### src/rtl/imem_boot_loader_if.sv
`default_nettype none
// ----------------------------------------------------------------------------
// imem_boot_loader_if : host word-write handshake into the boot loader
// Revision: 1.0
// ----------------------------------------------------------------------------
interface imem_boot_loader_if;
  logic        wr_valid;
  logic        wr_ready;
  logic [31:0] wr_data;
  logic        wr_last;

  modport master (output wr_valid, output wr_data, output wr_last, input wr_ready);
  modport slave  (input wr_valid, input wr_data, input wr_last, output wr_ready);
endinterface
`default_nettype wire

### src/rtl/imem_boot_loader.sv
`default_nettype none
// ----------------------------------------------------------------------------
// imem_boot_loader : buffers a host program, then streams it framed to imem
// Revision: 1.0
// ----------------------------------------------------------------------------
module imem_boot_loader #(
  parameter int MAX_WORDS = 64,
  parameter int CW        = 7
) (
  input  logic              clk,
  input  logic              reset_n,
  imem_boot_loader_if.slave wr,
  input  logic              reload,
  output logic              imem_rst,
  output logic [7:0]        imem_byte,
  output logic              cpu_rst_n,
  output logic              busy,
  output logic              done,
  output logic              err,
  output logic [CW-1:0]     word_count
);
  localparam int AW = $clog2(MAX_WORDS);
  localparam int IW = CW + 2;
  localparam logic [7:0] c_SOF_BYTE  = 8'hFE;
  localparam logic [7:0] c_EOF_BYTE  = 8'hFF;
  localparam logic [7:0] c_IDLE_BYTE = 8'h00;

  typedef enum logic [2:0] {
    S_IDLE = 3'd0,
    S_CLR  = 3'd1,
    S_GAP  = 3'd2,
    S_SOF  = 3'd3,
    S_DATA = 3'd4,
    S_EOF  = 3'd5,
    S_DONE = 3'd6,
    S_ERR  = 3'd7
  } state_t;

  state_t          r_state;
  state_t          w_next_state;
  logic [31:0]     r_buf [MAX_WORDS];
  logic            r_bad;
  logic [IW-1:0]   r_idx;
  logic [IW-1:0]   w_next_idx;
  logic [IW-1:0]   w_last_idx;
  logic            w_hs;
  logic            w_word_bad;
  logic            w_coll_end;
  logic            w_reload;
  logic [31:0]     w_rd_word;
  logic [7:0]      w_next_byte;

  // wr_ready is registered high exactly while the FSM sits in IDLE
  assign w_hs       = wr.wr_valid & wr.wr_ready;
  assign w_word_bad = (wr.wr_data[31:24] == 8'hFF) | (wr.wr_data[23:16] == 8'hFF) |
                      (wr.wr_data[15:8]  == 8'hFF) | (wr.wr_data[7:0]   == 8'hFF);
  assign w_coll_end = w_hs & (wr.wr_last | (word_count == CW'(MAX_WORDS - 1)));
  assign w_reload   = reload & ((r_state == S_DONE) | (r_state == S_ERR));
  assign w_last_idx = {word_count, 2'b00} - IW'(1);

  always_ff @(posedge clk or negedge reset_n) begin
    if (!reset_n) r_state <= S_IDLE;
    else          r_state <= w_next_state;
  end

  always_comb begin
    w_next_state = r_state;
    w_next_idx   = '0;
    case (r_state)
      S_IDLE: if (w_coll_end) w_next_state = (r_bad | w_word_bad) ? S_ERR : S_CLR;
      S_CLR:  w_next_state = S_GAP;
      S_GAP:  w_next_state = S_SOF;
      S_SOF:  w_next_state = S_DATA;
      S_DATA: begin
        if (r_idx == w_last_idx) w_next_state = S_EOF;
        else                     w_next_idx   = r_idx + IW'(1);
      end
      S_EOF:  w_next_state = S_DONE;
      S_DONE: if (reload) w_next_state = S_IDLE;
      S_ERR:  if (reload) w_next_state = S_IDLE;
      default: w_next_state = S_IDLE;
    endcase

    // Byte for the next cycle is selected now so word k+1 follows word k gaplessly
    w_rd_word = r_buf[w_next_idx[AW+1:2]];
    case (w_next_state)
      S_SOF:  w_next_byte = c_SOF_BYTE;
      S_EOF:  w_next_byte = c_EOF_BYTE;
      S_DATA: begin
        case (w_next_idx[1:0])
          2'd0:    w_next_byte = w_rd_word[31:24];
          2'd1:    w_next_byte = w_rd_word[23:16];
          2'd2:    w_next_byte = w_rd_word[15:8];
          default: w_next_byte = w_rd_word[7:0];
        endcase
      end
      default: w_next_byte = c_IDLE_BYTE;
    endcase
  end

  always_ff @(posedge clk or negedge reset_n) begin
    if (!reset_n) begin
      wr.wr_ready <= 1'b0;
      imem_rst    <= 1'b0;
      imem_byte   <= 8'h00;
      cpu_rst_n   <= 1'b0;
      busy        <= 1'b0;
      done        <= 1'b0;
      err         <= 1'b0;
      word_count  <= '0;
      r_bad       <= 1'b0;
      r_idx       <= '0;
    end else begin
      wr.wr_ready <= (w_next_state == S_IDLE);
      imem_rst    <= (w_next_state == S_CLR);
      imem_byte   <= w_next_byte;
      cpu_rst_n   <= (w_next_state == S_DONE);
      busy        <= (w_next_state inside {S_CLR, S_GAP, S_SOF, S_DATA, S_EOF});
      done        <= (w_next_state == S_DONE);
      err         <= (w_next_state == S_ERR);
      r_idx       <= w_next_idx;
      if (w_reload) begin
        word_count <= '0;
        r_bad      <= 1'b0;
      end else if (w_hs) begin
        word_count <= word_count + CW'(1);
        r_bad      <= r_bad | w_word_bad;
      end
    end
  end

  // Program storage needs no reset; a fresh load always overwrites what it streams
  always_ff @(posedge clk) begin
    if (w_hs) r_buf[word_count[AW-1:0]] <= wr.wr_data;
  end

endmodule
`default_nettype wire
### src/flat_wrapper.sv
// flat-port wrapper written by rule: the top's interface ports become plain ports
module imem_boot_loader_flat 
#(
  parameter int MAX_WORDS = 64,
  parameter int CW        = 7
)
  (clk, reset_n, reload, imem_rst, imem_byte, cpu_rst_n, busy, done, err, word_count, wr_wr_valid, wr_wr_data, wr_wr_last, wr_wr_ready);
  imem_boot_loader_if wr_i ();
  input  logic clk;
  input  logic reset_n;
  input  logic reload;
  output logic imem_rst;
  output logic [7:0] imem_byte;
  output logic cpu_rst_n;
  output logic busy;
  output logic done;
  output logic err;
  output logic [CW-1:0] word_count;
  input wire logic [$bits(wr_i.wr_valid)-1:0] wr_wr_valid;
  input wire logic [$bits(wr_i.wr_data)-1:0] wr_wr_data;
  input wire logic [$bits(wr_i.wr_last)-1:0] wr_wr_last;
  output wire logic [$bits(wr_i.wr_ready)-1:0] wr_wr_ready;
  assign wr_i.wr_valid = wr_wr_valid;
  assign wr_i.wr_data = wr_wr_data;
  assign wr_i.wr_last = wr_wr_last;
  assign wr_wr_ready = wr_i.wr_ready;
  imem_boot_loader #(.MAX_WORDS(MAX_WORDS), .CW(CW)) u_core (.clk(clk), .reset_n(reset_n), .wr(wr_i), .reload(reload), .imem_rst(imem_rst), .imem_byte(imem_byte), .cpu_rst_n(cpu_rst_n), .busy(busy), .done(done), .err(err), .word_count(word_count));
endmodule
### config.mk
export PLATFORM = asap7
export DESIGN_NAME = imem_boot_loader_flat
export DESIGN_NICKNAME = d
export VERILOG_FILES = /design/src/rtl/imem_boot_loader_if.sv /design/src/rtl/imem_boot_loader.sv /design/src/flat_wrapper.sv
export SDC_FILE = /design/constraint.sdc
export NUM_CORES = 2
export LEC_CHECK = 0
export BUFFER_PORTS_ARGS = -buffer_cell BUFx2_ASAP7_75t_R
export CAP_MARGIN = 20
export CORE_ASPECT_RATIO = 1.25
export CORE_UTILIZATION = 45
export CORNER = TC
export CTS_CLUSTER_DIAMETER = 40
export CTS_CLUSTER_SIZE = 16
export DETAILED_ROUTE_END_ITERATION = 10
export PLACE_DENSITY = 0.65
export SLEW_MARGIN = 20
export SYNTH_ARGS = -nofsm -noshare
export SYNTH_HDL_FRONTEND = slang
export SYNTH_SLANG_ARGS = --single-unit
### constraint.sdc
# times in ps, capacitances in fF
create_clock -name clk -period 565 [get_ports clk]
set_input_delay 84.75 -clock clk [delete_from_list [all_inputs] [get_ports clk]]
set_output_delay 84.75 -clock clk [all_outputs]
set_load 0.5 [all_outputs]
==> results summary <==
The distinct cell type count after synthesis is 47. After filler insertion, the fill cell instance count of the layout stands at 14130. Counting I/O delays and the setup requirement, the final critical path takes 619.1 ps. The kind of critical path is flip-flop to flip-flop. The max-capacitance violation count came out at 0.

The utilization of the core after routing came out at 48.15%. The fraction of the cycle the final worst path needs came out at 109.6%. Once detailed placement completed, the half-perimeter wirelength came to 25.19 mm. For this run, the number of Yosys warnings is 1. The detailed-route DRC error count is 0. In this run the mean area of a mapped cell was 0.1308 um^2.

The number of clock sinks is 2081. Summing all multi-input logic gate instances after layout gives 676.7 um^2. The share of the Yosys chip area taken by registers is 44.49%. The first detailed-routing pass took 5 iterations. In the synthesized netlist the dominant register cell turns out to be DFFHQNx1.

The flow ran to the end, but the final reports show violations. The cell area that synthesis handed to floorplanning was 1370 um^2. The highest achievable clock rate came out at 1615 MHz. The data arrival time of the critical path is 732 ps. The count of input and output buffers came out at 57. In this run the standard cell core region covers 3035 um^2.

The number of storage elements in the synthesis netlist is 2081. The post-detailed-routing wire length is 39.09 mm. Setup slack on the worst reg-to-reg path comes out at -54 ps. STA classifies the critical path startpoint as a flip-flop. The worst path required time is 677 ps.

Counting cells, the worst reg-to-reg path comes to 16. Cells with a size suffix above 1 make up 22.98% of the layout. Dividing the detail-routed wire length by the instance count gives 3.587 um. The tightest min-delay check is of the primary input to flip-flop type. In this run, the number of DRC markers left after iteration 0 of detailed routing was 2572. The clock edge transition at the registers on the reported setup and hold paths is 15 ps. The smallest setup slack after layout came out at -54.11 ps. Detailed routing inserted a total of 98027 vias. Summing all flip-flop and latch instances after layout gives 609.7 um^2. The congestion estimate from routability-driven global placement came to 0.6134. The worst min-delay path startpoint is wr_wr_data[0].

The global router's overall resource usage came out at 13.75%. The leakage power figure came out at 1571 nW. The power density over cell area is 7727 nW/um^2. The worst-skew pair later-pin latency came out at 126 ps.

Setup repair after global routing could not meet its margin everywhere. The level count of the clock H-tree is 4. The slew at the pin with the worst max-slew slack came out at 261.6 ps. The number of buffers inserted during clock tree synthesis is 156. The floorplan step defined a die boundary enclosing 3271 um^2.

The worst setup path startpoint is u_core.word_count[2]. The startpoint identified for the worst register-to-register timing path is u_core.word_count[2]. The power after layout came out at 11.29 mW. The pin count of the biggest net entering global routing came out at 65. The final setup skew is 11.94 ps. The I/O pin count came out at 58. The placement row count came out at 228. The post-layout net count is 10350. The via count of the first global-routing pass came out at 84368.

For this run the aggregate overflow at the end of global routing stands at 0. TritonCTS built the clock tree. In the final timing run, aggregate negative setup slack is -387.9 ps. The path with the worst hold slack has its endpoint at u_core.r_buf[18][0]. The hold violation total from the final report came to 0. The share of flip-flops with an asynchronous set or reset after synthesis is 1.586%. The count of mapped cells out of synthesis came out at 10475. The final reports fail on setup timing. The total count of max-transition violations in the final report is 0. The synthesis-to-finish area growth is 6.636%.

The worst setup path is captured at a flip-flop. In this run the worst path has a maximum fanout of 19. The count of nets left with antenna violations after detail routing is 0. The worst register-to-register path ends at u_core.imem_byte[1].

The maximum VDD drop came out at 0.003424 V. The repair_antennas step left the layout with diodes totalling 0. The initial utilization of the core area, before any placement, comes to 45.15%. Measured against its own limit, the worst slew margin works out to 18.25%.

The clock tree root buffer cell is BUFx16f. The worst-case clock buffer depth is 4. The wire length of the first global-routing pass is 54.79 mm. The ratio of routed vias to standard cells is 8.993.

Setup violations remaining at the end of the flow were counted as 8. The y dimension of the die came out at 63.70 um. The number of stages on the worst hold path came out at 3. The floorplan die width came out at 51.36 um.
critical path, cell delays in order (launching register included):
cell and delay, ps:
DFFASRHQNx1 75, AND5x1 48, XNOR2x2 39, OR3x1 32, AO211x2 31, BUFx6f 23, BUFx3 24, NAND2x1 24
BUFx6f 29, BUFx6f 38, BUFx3 30, OAI22x1 21, OR3x1 35, AO33x2 45, OR4x1 49, AOI21x1 30
AOI22x1 18
final cells by class:
cell class,instances,share of cell area [%]
clock buffers,172,4.689
repair buffers,748,5.782
clock inverters,2,0.03592
flip-flops and latches,2081,41.72
inverters,68,0.2235
multi-input cells,7225,46.31
tie cells,33,0.09878
well taps,571,1.139
report_power, final:
part | switching [mW] | leakage (nW) | internal (mW)
clock | 1.59 | 112 | 2.74
combinational | 0.809 | 1020 | 0.938
sequential | 0.232 | 441 | 4.98
total | 2.63 | 1570 | 8.66
synth_stat cells, types with 2 or more instances:
| master | instances | share of area, % |
|---|---|---|
| NAND3x1 | 2 | 0.023 |
| XOR2x2 | 5 | 0.059 |
| AOI21x1 | 46 | 0.39 |
| BUFx4f | 3 | 0.026 |
| AND3x1 | 116 | 0.74 |
| BUFx2 | 1058 | 5.6 |
| XNOR2x2 | 9 | 0.11 |
| AO32x1 | 48 | 0.41 |
| NAND2x1 | 202 | 1.3 |
| OR5x1 | 7 | 0.060 |
| AO21x1 | 2811 | 18 |
| NOR2x1 | 2044 | 13 |
| DFFHQNx1 | 2048 | 44 |
| OA22x2 | 55 | 0.59 |
| OAI22x1 | 36 | 0.38 |
| OAI21x1 | 17 | 0.14 |
| INVx1 | 64 | 0.20 |
| AND2x2 | 904 | 5.8 |
| AOI221x1 | 5 | 0.074 |
| BUFx3 | 38 | 0.24 |
| OR2x2 | 17 | 0.11 |
| AND4x1 | 22 | 0.16 |
| AO33x2 | 53 | 0.56 |
| AND5x1 | 5 | 0.043 |
| AOI22x1 | 2 | 0.021 |
| OA211x2 | 217 | 1.8 |
| AO31x2 | 11 | 0.19 |
| OA33x2 | 41 | 0.44 |
| OA21x2 | 116 | 0.86 |
| OA222x2 | 8 | 0.10 |
| OR3x1 | 109 | 0.70 |
| OR4x1 | 27 | 0.20 |
| INVx2 | 3 | 0.013 |
| AO221x1 | 265 | 2.8 |
| OA221x2 | 2 | 0.034 |
| AOI211x1 | 2 | 0.026 |
| AO22x1 | 15 | 0.14 |
| DFFASRHQNx1 | 33 | 0.91 |
stage by stage:
stage	area (um^2)	hold WS [ps]	instances	setup WS, ps
3_3_place_gp	1386	64.71	10693	-73.92
5_1_grt	1461	15.67	10900	-58.83
3_5_place_dp	1386	64.58	10693	-67.29
6_report	1461	24.99	10900	-54.11
4_1_cts	1458	1.864	10892	-41.10
2_1_floorplan	1372	63.56	10507	14.59
cells in the final DEF, fill, tap and decap left out, types with 46 or more instances in the layout:
cell type and instances:
DFFHQNx1 2048, AO221x1 265, AO32x1 48, AO33x2 53, BUFx3 404, OR3x1 109, OA211x2 217, OA21x2 116
BUFx6f 217, AO21x1 2811, BUFx24 147, BUFx2 87, AOI21x1 46, NOR2x1 2043, NAND2x1 202, AND3x1 114
OA22x2 55, AND2x2 904, INVx1 62
registers in the layout (all words and copies together) (netlist names):
signal and cells:
u_core.busy 1, u_core.cpu_rst_n 1, u_core.r_buf 2048, u_core.r_idx 9
u_core.wr.wr_ready 1, u_core.err 1, u_core.word_count 7, u_core.r_bad 1
u_core.r_state 3, u_core.imem_byte 8, u_core.imem_rst 1
metal layers:
metal	wire length, um	vias to the layer above	track usage, %
M1	-	35313	-
M2	14120	54928	32.05
M3	19290	7212	29.24
M4	4782	572	3.170
M5	902	2	2.173
M6	0	0	0
M7	0	-	0
timing repair:
action / CTS / global route
setup buffers: 4 / 1
cloned: 4 / 1
endpoints found under the hold margin: 94 / 0
hold buffers: 17 / 0
pin swaps: 1 / 1
resized for setup: 34 / 9
setup endpoints to repair: 8 / 8
kinds of logic after synthesis:
logic type / after synthesis / share of synthesized area (%)
xor gates and xnor gates: 14 / 0.1639
and+or+nand+nor: 3459 / 22.20
DFF: 2081 / 44.49
other: 1 / 0.003192
buffers and inverters: 1168 / 6.130
AOI/OAI and AO/OA: 3752 / 27.01
worst max path at each step:
stage               slack [ps]             endpoint
floorplan                   15  u_core.imem_byte[1]
global placement           -74  u_core.imem_byte[4]
detailed placement         -67  u_core.imem_byte[4]
CTS                        -41  u_core.imem_byte[4]
global route               -59  u_core.imem_byte[4]
finish                     -54  u_core.imem_byte[1]
Power figures use the tool's default switching activity.
